File: src/rtl/approx_pkg.sv
// Shared state encoding and default widths for the approximate dot-product accumulator.
package approx_pkg;

    localparam int PW = 16;
    localparam int AW = 24;
    localparam int LW = 8;

    typedef enum logic [1:0] {
        IDLE  = 2'd0,
        ACCUM = 2'd1,
        DONE  = 2'd2
    } state_t;

endpackage

File: src/rtl/approx_dot_accum_if.sv
// Handshake bundle between the product source, the accumulator and the result sink.
interface approx_dot_accum_if #(
    parameter int PW = approx_pkg::PW,
    parameter int AW = approx_pkg::AW,
    parameter int LW = approx_pkg::LW
);

    logic          start;
    logic [LW-1:0] len;
    logic          in_valid;
    logic [PW-1:0] in_p;
    logic          in_ready;
    logic          out_valid;
    logic          out_ready;
    logic [AW-1:0] out_acc;
    logic          out_sat;
    logic          busy;

    modport slave (
        input  start, len, in_valid, in_p, out_ready,
        output in_ready, out_valid, out_acc, out_sat, busy
    );

    modport master (
        output start, len, in_valid, in_p, out_ready,
        input  in_ready, out_valid, out_acc, out_sat, busy
    );

endinterface

File: src/rtl/sat_add.sv
// Signed accumulate step: AW-bit acc plus sign-extended PW-bit product, AW+1 bits wide.
// APPROX_DOT_ACCUM_SAT_EN selects clamping on overflow; otherwise the sum wraps.
module sat_add #(
    parameter int PW = 16,
    parameter int AW = 24
) (
    input  logic [AW-1:0] a,
    input  logic [PW-1:0] b,
    output logic [AW-1:0] sum,
    output logic          ovf
);

    logic [AW:0] wide;

    assign wide = {a[AW-1], a} + {{(AW+1-PW){b[PW-1]}}, b};
    assign ovf  = wide[AW] ^ wide[AW-1];

`ifdef APPROX_DOT_ACCUM_SAT_EN
    always_comb begin
        sum = wide[AW-1:0];
        if (ovf) begin
            sum = wide[AW] ? {1'b1, {(AW-1){1'b0}}}
                           : {1'b0, {(AW-1){1'b1}}};
        end
    end
`else
    assign sum = wide[AW-1:0];
`endif

endmodule

File: src/rtl/approx_dot_accum.sv
// Accumulates len signed products into a signed result with valid/ready on both sides.
// APPROX_DOT_ACCUM_SAT_EN enables saturating adds and the sticky out_sat flag.
module approx_dot_accum
    import approx_pkg::*;
#(
    parameter int PW = approx_pkg::PW,
    parameter int AW = approx_pkg::AW,
    parameter int LW = approx_pkg::LW
) (
    input logic              clk,
    input logic              rst_n,
    approx_dot_accum_if.slave bus
);

    state_t        state;
    logic [LW-1:0] len_q;
    logic [LW-1:0] count;
    logic [AW-1:0] acc;
    logic          sat;
    logic          in_ready;
    logic          out_valid;
    logic          busy;

    logic [AW-1:0] sum;
    logic          ovf;
    logic          sat_hit;
    logic          last;

    sat_add #(
        .PW(PW),
        .AW(AW)
    ) u_add (
        .a  (acc),
        .b  (bus.in_p),
        .sum(sum),
        .ovf(ovf)
    );

`ifdef APPROX_DOT_ACCUM_SAT_EN
    assign sat_hit = ovf;
`else
    // Wrapping build: overflow never sets the sticky flag.
    assign sat_hit = 1'b0;
    wire unused_ovf = ovf;
`endif

    assign last = (count + LW'(1)) == len_q;

    always_ff @(posedge clk or negedge rst_n) begin
        if (!rst_n) begin
            state     <= IDLE;
            len_q     <= '0;
            count     <= '0;
            acc       <= '0;
            sat       <= 1'b0;
            in_ready  <= 1'b0;
            out_valid <= 1'b0;
            busy      <= 1'b0;
        end else begin
            unique case (state)
                IDLE: begin
                    if (bus.start) begin
                        len_q <= bus.len;
                        acc   <= '0;
                        count <= '0;
                        sat   <= 1'b0;
                        busy  <= 1'b1;
                        if (bus.len == '0) begin
                            state     <= DONE;
                            out_valid <= 1'b1;
                        end else begin
                            state    <= ACCUM;
                            in_ready <= 1'b1;
                        end
                    end
                end
                ACCUM: begin
                    if (bus.in_valid) begin
                        acc   <= sum;
                        count <= count + LW'(1);
                        sat   <= sat | sat_hit;
                        if (last) begin
                            state     <= DONE;
                            in_ready  <= 1'b0;
                            out_valid <= 1'b1;
                        end
                    end
                end
                DONE: begin
                    if (bus.out_ready) begin
                        state     <= IDLE;
                        out_valid <= 1'b0;
                        busy      <= 1'b0;
                    end
                end
                default: begin
                    state     <= IDLE;
                    in_ready  <= 1'b0;
                    out_valid <= 1'b0;
                    busy      <= 1'b0;
                end
            endcase
        end
    end

    assign bus.in_ready  = in_ready;
    assign bus.out_valid = out_valid;
    assign bus.out_acc   = acc;
    assign bus.out_sat   = sat;
    assign bus.busy      = busy;

endmodule

File: src/flat_wrapper.sv
// flat-port wrapper written by rule: the top's interface ports become plain ports
module approx_dot_accum_flat import approx_pkg::*;
#(
    parameter int PW = approx_pkg::PW,
    parameter int AW = approx_pkg::AW,
    parameter int LW = approx_pkg::LW
)
  (clk, rst_n, bus_start, bus_len, bus_in_valid, bus_in_p, bus_out_ready, bus_in_ready, bus_out_valid, bus_out_acc, bus_out_sat, bus_busy);
  approx_dot_accum_if #(.PW(PW), .AW(AW), .LW(LW)) bus_i ();
  input logic clk;
  input logic rst_n;
  input wire logic [$bits(bus_i.start)-1:0] bus_start;
  input wire logic [$bits(bus_i.len)-1:0] bus_len;
  input wire logic [$bits(bus_i.in_valid)-1:0] bus_in_valid;
  input wire logic [$bits(bus_i.in_p)-1:0] bus_in_p;
  input wire logic [$bits(bus_i.out_ready)-1:0] bus_out_ready;
  output wire logic [$bits(bus_i.in_ready)-1:0] bus_in_ready;
  output wire logic [$bits(bus_i.out_valid)-1:0] bus_out_valid;
  output wire logic [$bits(bus_i.out_acc)-1:0] bus_out_acc;
  output wire logic [$bits(bus_i.out_sat)-1:0] bus_out_sat;
  output wire logic [$bits(bus_i.busy)-1:0] bus_busy;
  assign bus_i.start = bus_start;
  assign bus_i.len = bus_len;
  assign bus_i.in_valid = bus_in_valid;
  assign bus_i.in_p = bus_in_p;
  assign bus_i.out_ready = bus_out_ready;
  assign bus_in_ready = bus_i.in_ready;
  assign bus_out_valid = bus_i.out_valid;
  assign bus_out_acc = bus_i.out_acc;
  assign bus_out_sat = bus_i.out_sat;
  assign bus_busy = bus_i.busy;
  approx_dot_accum #(.PW(PW), .AW(AW), .LW(LW)) u_core (.clk(clk), .rst_n(rst_n), .bus(bus_i));
endmodule
File: config.mk
export PLATFORM = asap7
export DESIGN_NAME = approx_dot_accum_flat
export DESIGN_NICKNAME = d
export VERILOG_FILES = /design/src/rtl/approx_pkg.sv /design/src/rtl/approx_dot_accum_if.sv /design/src/rtl/sat_add.sv /design/src/rtl/approx_dot_accum.sv /design/src/flat_wrapper.sv
export SDC_FILE = /design/constraint.sdc
export NUM_CORES = 1
export LEC_CHECK = 0
export BUFFER_PORTS_ARGS = -buffer_cell BUFx3_ASAP7_75t_R
export CAP_MARGIN = 0
export CORE_MARGIN = 1
export CORE_UTILIZATION = 35
export CORNER = TC
export CTS_CLUSTER_SIZE = 20
export DETAILED_ROUTE_END_ITERATION = 12
export SLEW_MARGIN = 0
export SYNTH_ARGS = -nofsm -noshare
export SYNTH_HDL_FRONTEND = slang
export SYNTH_HIERARCHICAL = 1
export SYNTH_MINIMUM_KEEP_SIZE = 0
export SYNTH_SLANG_ARGS = --single-unit
File: constraint.sdc
# times in ps, capacitances in fF
create_clock -name clk -period 385 [get_ports clk]
set_clock_uncertainty 5 [all_clocks]
set_input_delay 38.5 -clock clk [delete_from_list [all_inputs] [get_ports clk]]
set_output_delay 38.5 -clock clk [all_outputs]
set_load 2 [all_outputs]
==> flow_summary.ini, run 1 <==
[clock_network]
cts_setup_buffers = 0
cts_tree = built
cts_buffers = 5
clkTransAtPathRegs_ps = 26
clk_latency_ps = 59
clkSinkCount = 45
cts_max_level = 2
cts-root-buf = BUFx4
clockBufferDepth = 2

[worst_setup_path]
cpMaxStageDelayCell = DFFASRHQNx1
required_ps = 423
end_kind = flop
crit_chain = INVx1 -> BUFx3 -> OA211x2 -> OA22x2 -> AO211x2 -> AND3x1 -> OA21x2 -> OA21x2 -> NOR2x1 -> FAx1 -> AO32x1
cp_top_family = compound AO/OA/AOI/OAI gates
criticalPathCategory = reg -> reg
cp_num_buf_inv = 2
arrival_ps = 405
crit_fanout = 4
start_kind = flop
max_stage_delay_ps = 61
cpMostUsedCell = OA21x2

[timing]
max_freq_mhz = 2720
hold_violations = 0
rsz0062_at_grt = false
fin_crit_sh_pct = 95.4
slew_headroom_pct = 53.0
setup_viol = 0
tns_ps = 0
min_period_ps = 367
tightest_slew_ps = 150
slew_violations = 0

[global_routing]
grt_usage_pct = 6.86
grt_pass1_vias = 4059
grt-ovfl-total = 0
grt_pass1_wl_mm = 1.93
grt_start_max_net_pins = 46

[logic_synthesis]
syn_area_um2 = 55.8
yosysWarningCount = 34
syn_inst = 427
synth.avg_cell_area_um2 = 0.131

[detailed_routing]
vias_per_cell = 6.92
wire_per_inst_um = 1.90
ant_nets = 0
via_count = 4352
wl_m3_um = 615
drt_pass1_iterations = 3
wl_m2_um = 472
totalWireLength_mm = 1.20
wl_m4_um = 77
drtIter0Drc = 79
drc_errors = 0

[cells_and_area]
register_area_um2 = 17.1
fin_nets = 567
area_growth_pct = 19.3
multiInputGateArea_um2 = 34.5
drive_above_1_share_pct = 40.0
antenna_cells = 0
final_cell_mix = BUFx3 (72), INVx1 (46), AO21x1 (46)
stdcell_count = 629
final_common_cell = BUFx3
nFillCells = 823

[run_status]
outcome = complete, no violations

[floorplanning]
dieWidth_um = 14.6
core_um2 = 156
start_util_pct = 35.7
dieHeight_um = 14.6
rows = 46
ios = 57
die_area_um2 = 214

[placement]
dp.cells = 611
portBuffers = 55
dp_hpwl_um = 858
routabilityCongestion = 0.545

[min_path]
hp-class = in -> reg

[power_and_ir_drop]
power.leakage_nw = 47.3
power-per-cell-area_nw_per_um2 = 17000
vdd_drop_max_uv = 3590

[job]
cap_violations = 0
final timing paths:
path,slack [ps],cells past startpoint,from,endpoint
hold reg to reg,68,2,u_core/bus.busy,u_core/bus.busy
setup reg to reg,18,11,u_core/bus.out_acc[0],u_core/bus.out_acc[23]
max in group asynchronous,333,2,rst_n,u_core/bus.out_acc[14]
setup / recovery,18,11,u_core/bus.out_acc[0],u_core/bus.out_acc[23]
hold / removal,8,3,bus_len[6],u_core/len_q[6]
min in group asynchronous,11,2,rst_n,u_core/bus.busy
what timing repair did:
item	4_1_cts	5_1_grt
endpoints found under the setup margin	0	1
hold buffers	10	0
resized for setup	0	2
endpoints found under the hold margin	54	0
metal layers:
layer,global-route usage (%),part of all wire [%],up-vias
M1,-,-,1664
M2,15.3,39,2455
M3,14.6,51,198
M4,1.77,6.4,35
M5,1.57,2.6,0
M6,0,0,0
M7,0,0,-
report_power, final:
| group | internal [mW] | leakage, nW | switching [mW] | total (mW) |
|---|---|---|---|---|
| Sequential | 0.218 | 7.71 | 0.0387 | 0.257 |
| Clock | 0.0478 | 1.28 | 0.0470 | 0.0948 |
| Combinational | 0.422 | 38.3 | 0.357 | 0.779 |
| Total | 0.688 | 47.3 | 0.442 | 1.13 |
metrics by stage:
stage               power, mW  util (%)  hold WS (ps)  instance area, um^2  worst slack, ps
floorplan               0.897         -          12.3                 57.7             19.2
global placement         1.03      41.5          57.8                 64.8             23.8
detailed placement       1.04      41.5          57.8                 64.8             17.2
CTS                      1.13      42.6          6.12                 66.5             15.1
global route             1.18      42.6          5.87                 66.5             4.57
finish                   1.13      42.6          8.42                 66.5             17.8
flip-flops by register name, summed over array words and instances, names as in the netlist:
name	count
u_core/bus.out_valid	1
u_core/state	2
u_core/bus.out_acc	24
u_core/bus.in_ready	1
u_core/bus.busy	1
u_core/len_q	8
u_core/count	8
tightest hold or removal path, delay by kind of cell:
family / cells / cell delay, ps
buffers and inverters: 2 / 31
AO/OA/AOI/OAI: 1 / 19
area by class of cell:
class	instances	share of cell area [%]
multi-input combinational	307	51.8
sequential	45	25.6
timing repair buffer	83	10.8
tap	92	4.03
inverter	48	3.20
tie	46	3.02
clock buffer	8	1.49
No activity file was read; power rests on OpenSTA's default activity.
==> inputs of run 2 (changes only) <==
- PLACE_DENSITY: unset -> 0.59
- RECOVER_POWER: unset -> 50
==> run 2 against run 1 <==
  * Total power decreased by 1.3%
  * Combinational power decreased by 0.5%
  * Critical endpoint unchanged
  * Critical path type unchanged
  * Via count increased by 1.1%
==> flow_summary.ini, run 2 (same netlist as run 1, synthesis figures left out) <==
[cells_and_area]
fin_nets = 570
drive_above_1_share_pct = 40.0
final_common_cell = BUFx3
area_growth_pct = 19.1
largest_register_ffs = 24
final_cell_mix = BUFx3 (62), INVx1 (48), AO21x1 (46)
antenna_cells = 0
utilization_pct = 42.5

[worst_setup_path]
crit_end = u_core/bus.out_acc[23]
rr_endpoint = u_core/bus.out_acc[23]
cp_top_family = compound AO/OA/AOI/OAI gates
start_kind = flop
end_kind = flop
reg2regPathDepth = 10
criticalPathCategory = reg -> reg
cpMaxStageDelayCell = DFFASRHQNx1
cpMostUsedCell = OA21x2
path_depth = 10
required_ps = 423
arrival_ps = 411
timing.rr.start = u_core/bus.out_acc[9]
max_stage_delay_ps = 58
r2r_slack_ps = 12
crit_chain = INVx1 -> XOR2x2 -> AND4x1 -> AO211x2 -> AO21x1 -> OA21x2 -> OA21x2 -> NOR2x1 -> FAx1 -> AO32x1
crit_fanout = 6
cp_num_buf_inv = 1
startpoint = u_core/bus.out_acc[9]

[detailed_routing]
top_layer = M5
wl_m4_um = 92
drt_pass1_iterations = 3
wire_per_inst_um = 1.86
totalWireLength_mm = 1.18
via_count = 4400
wl_m2_um = 466
drtIter0Drc = 109
vias_per_cell = 6.96
ant_nets = 0
wl_m3_um = 590
drc_errors = 0

[timing]
tns_ps = 0
min_period_ps = 373
setup_viol = 0
tightest_slew_ps = 206
rsz0062_at_grt = false
hold_violations = 0
fin_ws_ps = 12.1
max_freq_mhz = 2680
fin_crit_sh_pct = 96.9
slew_violations = 0
slew_headroom_pct = 35.7

[floorplanning]
core_um2 = 156
dieWidth_um = 14.6
dieHeight_um = 14.6
start_util_pct = 35.7
ios = 57
rows = 46
die_area_um2 = 214

[placement]
portBuffers = 55
dp_hpwl_um = 841
place_worst_setup_slack_ps = 13.5
routabilityCongestion = 0.530

[clock_network]
clkTransAtPathRegs_ps = 30
cts_tree = built
clk_latency_ps = 61
cts-root-buf = BUFx4
cts_max_level = 2
cts_buffers = 5
clkSinkCount = 45
clockBufferDepth = 2
postCtsResizedCells = 0

[global_routing]
grt_pass1_vias = 4031
grt-ovfl-total = 0
grt_start_max_net_pins = 46
grt_usage_pct = 6.83
grt_pass1_wl_mm = 1.90

[power_and_ir_drop]
power-per-cell-area_nw_per_um2 = 16800
vdd_drop_max_uv = 3620
power.leakage_nw = 46.7

[run_status]
outcome = complete, no violations

[job]
cap_violations = 0

[min_path]
hp-class = in -> reg
## run 2: layout make-up
| type | count | area, um^2 |
|---|---|---|
| Multi-Input combinational cell | 307 | 34.5 |
| Tie cell | 46 | 2.01 |
| Inverter | 48 | 2.10 |
| Clock inverter | 2 | 0.160 |
| Timing Repair Buffer | 86 | 7.25 |
| Sequential cell | 45 | 17.1 |
| Fill cell | 839 | 89.8 |
| Tap cell | 92 | 2.68 |
| Clock buffer | 6 | 0.685 |
## run 2: layer usage
metal,GRT usage (%),vias up
M1,-,1669
M2,15.5,2503
M3,13.8,198
M4,2.53,30
M5,1.42,0
M6,0,0
M7,0,-
## run 2: worst reg2reg max path, stage delays in order, from the launching register on
cell         delay, ps
DFFASRHQNx1         58
INVx1               25
XOR2x2              48
AND4x1              38
AO211x2             32
AO21x1              23
OA21x2              26
OA21x2              23
NOR2x1              14
FAx1                36
AO32x1              30
## run 2: worst min path at each step
stage                     startpoint              end  slack [ps]  cells after the start
after floorplan                rst_n  u_core/bus.busy          12                      0
after global placement    bus_len[7]  u_core/len_q[7]          58                      2
after detailed placement  bus_len[3]  u_core/len_q[3]          58                      2
after CTS                 bus_len[5]  u_core/len_q[5]           4                      3
after global routing      bus_len[5]  u_core/len_q[5]           1                      3
final                     bus_len[3]  u_core/len_q[3]           5                      3
## run 2: what timing repair did
action | in CTS | in global routing
hold buffers | 10 | 0
setup buffers | 0 | 0
hold endpoints to repair | 54 | 0
## run 2: power breakdown
group / internal [mW] / total (mW) / switching, mW / leakage (nW)
Clock: 0.0347 / 0.0855 / 0.0508 / 1.01
Sequential: 0.218 / 0.256 / 0.0377 / 7.71
Combinational: 0.421 / 0.775 / 0.354 / 38.0
## run 2: through the flow
step	hold WS (ps)	instances	total power [mW]	instance area [um^2]
floorplan	12.3	471	0.897	57.7
detailed placement	57.9	614	1.04	65.1
CTS	4.04	632	1.13	66.6
global placement	57.6	614	1.03	65.1
finish	4.62	632	1.12	66.4
global route	1.42	632	1.16	66.4
==> inputs of run 3 (changes only) <==
- PLACE_DENSITY: 0.59 -> 0.58
- SYNTH_HIERARCHICAL: 1 -> unset
- SYNTH_MINIMUM_KEEP_SIZE: 0 -> unset
==> run 3 against run 2 <==
  * Combinational power increased by 5.4%
  * Global-route usage increased by 0.45 points
  * Area after synthesis increased by 13%
  * Final cell count increased by 13%
  * Sequential share of layout area decreased by 3.0 points
  * Fmax decreased by 1.8%
  * Clock power decreased by 1%
  * Wire length increased by 21%
  * First-iteration DRC count increased by 18%
  * Sequential cell count unchanged
  * Worst hold slack got worse by 1.4 ps
  * Die area increased by 11%
  * Critical endpoint is now u_core.bus.out_acc[14]
==> flow_summary.ini, run 3 <==
[clock_network]
clkTransAtPathRegs_ps = 32
cts_tree = built
clkSinkCount = 45
cts-root-buf = BUFx4
cts_buffers = 5
clockBufferDepth = 2
cts_max_level = 2
clk_latency_ps = 62

[placement]
place_area_um2 = 73.1
portBuffers = 55
routabilityCongestion = 0.552
dp_hpwl_mm = 1.08
place_worst_setup_slack_ps = 1.48
dp.cells = 693

[timing]
hold_ws_ps = 3.26
tns_ps = 0
slew_violations = 0
hold_violations = 0
setup_viol = 0
min_period_ps = 380
tightest_slew_ps = 214
slew_headroom_pct = 33.0
fin_crit_sh_pct = 98.6
max_freq_mhz = 2630
rsz0062_at_grt = true
fin_ws_ps = 5.27

[global_routing]
grt_pass1_wl_mm = 2.29
grt_pass1_vias = 4661
grt-ovfl-total = 0
busiest_layer = M2
grt_start_max_net_pins = 46
use_m4_pct = 2.15
use_m2_pct = 16.4
use_m3_pct = 15.1
grt_usage_pct = 7.28

[power_and_ir_drop]
power.leakage_nw = 55.8
power.total_mw = 1.18
power-per-cell-area_nw_per_um2 = 15600
vdd_drop_max_uv = 2860

[logic_synthesis]
seq_area_frac_synth_pct = 27.1
synth.avg_cell_area_um2 = 0.127
synth_top_area_cell = DFFASRHQNx1
yosysWarningCount = 1
yosys.cell_types.count = 43
syn_inst = 495
syn_area_um2 = 62.9
yosysTopAreaCellShare_pct = 27.1
yosysMostFrequentCell = INVx1
synth_commonest_cells = INVx1 (49), DFFASRHQNx1 (45), AO21x1 (43)
synthTopCellsByArea = DFFASRHQNx1 (27%), XNOR2x2 (7.1%), AO21x1 (6.0%)
synth_seq_cells = 45
synthFlopType = DFFASRHQNx1
ys_async_sr_fraction_pct = 100

[worst_setup_path]
r2r_slack_ps = 5
arrival_ps = 432
timing.rr.start = u_core.bus.out_acc[0]
required_ps = 437
criticalPathCategory = reg -> reg
end_kind = flop
startpoint = u_core.bus.out_acc[0]
crit_fanout = 10
rr_endpoint = u_core.bus.out_acc[14]
reg2regPathDepth = 12
start_kind = flop
crit_end = u_core.bus.out_acc[14]

[cells_and_area]
drive_above_1_share_pct = 41.5
final_common_cell = BUFx3
final_area_um2 = 75.1
antenna_cells = 0
fin_nets = 646
final_cell_mix = BUFx3 (75), INVx1 (48), DFFASRHQNx1 (45), TIEHIx1 (45), AO21x1 (43)
stdcell_count = 715
utilization_pct = 42.6
largest_register_ffs = 24
area_growth_pct = 19.5

[floorplanning]
die_area_um2 = 237
start_util_pct = 35.6
core_um2 = 176
dieHeight_um = 15.4
rows = 49
dieWidth_um = 15.4
ios = 57

[detailed_routing]
drt_pass1_iterations = 4
drc_errors = 0
drtIter0Drc = 129
ant_nets = 0
vias_per_cell = 7.03
totalWireLength_mm = 1.43
wire_per_inst_um = 2.00
via_count = 5025

[job]
cap_violations = 0

[run_status]
outcome = complete, no violations

[min_path]
hp-class = in -> reg
run 3: area by class of cell:
cell class | instances | area [um^2]
Tie cell | 46 | 2.01
Fill cell | 925 | 101
Multi-Input combinational cell | 372 | 41.8
Inverter | 51 | 2.27
Sequential cell | 45 | 17.1
Clock inverter | 3 | 0.510
Clock buffer | 5 | 0.510
Tap cell | 98 | 2.86
Timing Repair Buffer | 95 | 8.16
run 3: cells by family (layout without fill, tap and decap cells):
family / Yosys count / in the layout / synth area share (%)
compound gates: 157 / 157 / 29.3
xor+xnor: 38 / 38 / 9.74
fa+ha+maj: 8 / 8 / 1.78
buf+inv: 76 / 154 / 6.54
flops: 45 / 45 / 27.1
other cells: 2 / 46 / 0.139
simple gates: 169 / 169 / 25.3
run 3: critical path, cell delays in order, from the launching register on:
cell and delay (ps):
DFFASRHQNx1 67, INVx2 12, AND2x4 21, FAx1 25, INVx1 17, MAJx2 34, AO211x2 28, AND2x4 20
AO221x1 30, BUFx6f 23, AND4x1 20, OR5x1 45, AO22x1 27
run 3: how the worst min path moves through the flow:
stage / depth (start not counted) / from / endpoint / slack [ps]
6_report: 3 / bus_len[5] / u_core.len_q[5] / 3
5_1_grt: 3 / bus_len[6] / u_core.len_q[6] / 0.4
4_1_cts: 3 / bus_len[0] / u_core.len_q[0] / 2
3_5_place_dp: 1 / u_core.bus.out_acc[1] / u_core.bus.out_acc[1] / 53
3_3_place_gp: 1 / u_core.bus.out_acc[1] / u_core.bus.out_acc[1] / 52
2_1_floorplan: 0 / rst_n / u_core.bus.busy / 12
run 3: timing repair:
action                                  4_1_cts  5_1_grt
setup buffers                                 0        2
resized for setup                             0        2
hold endpoints to repair                     53        2
hold buffers                                 10        2
pin swaps                                     1        2
endpoints found under the setup margin        1        5
run 3: layer usage:
layer  up-vias  routed length [um]
M1        1942                   -
M2        2810                 575
M3         243                 717
M4          30                 103
M5           0                  32
M6           0                   0
M7           -                   0
run 3: report_power, final:
group          switching (mW)  internal, mW
Combinational           0.400         0.416
Clock                  0.0558        0.0287
Sequential             0.0650         0.210
Total                   0.521         0.655
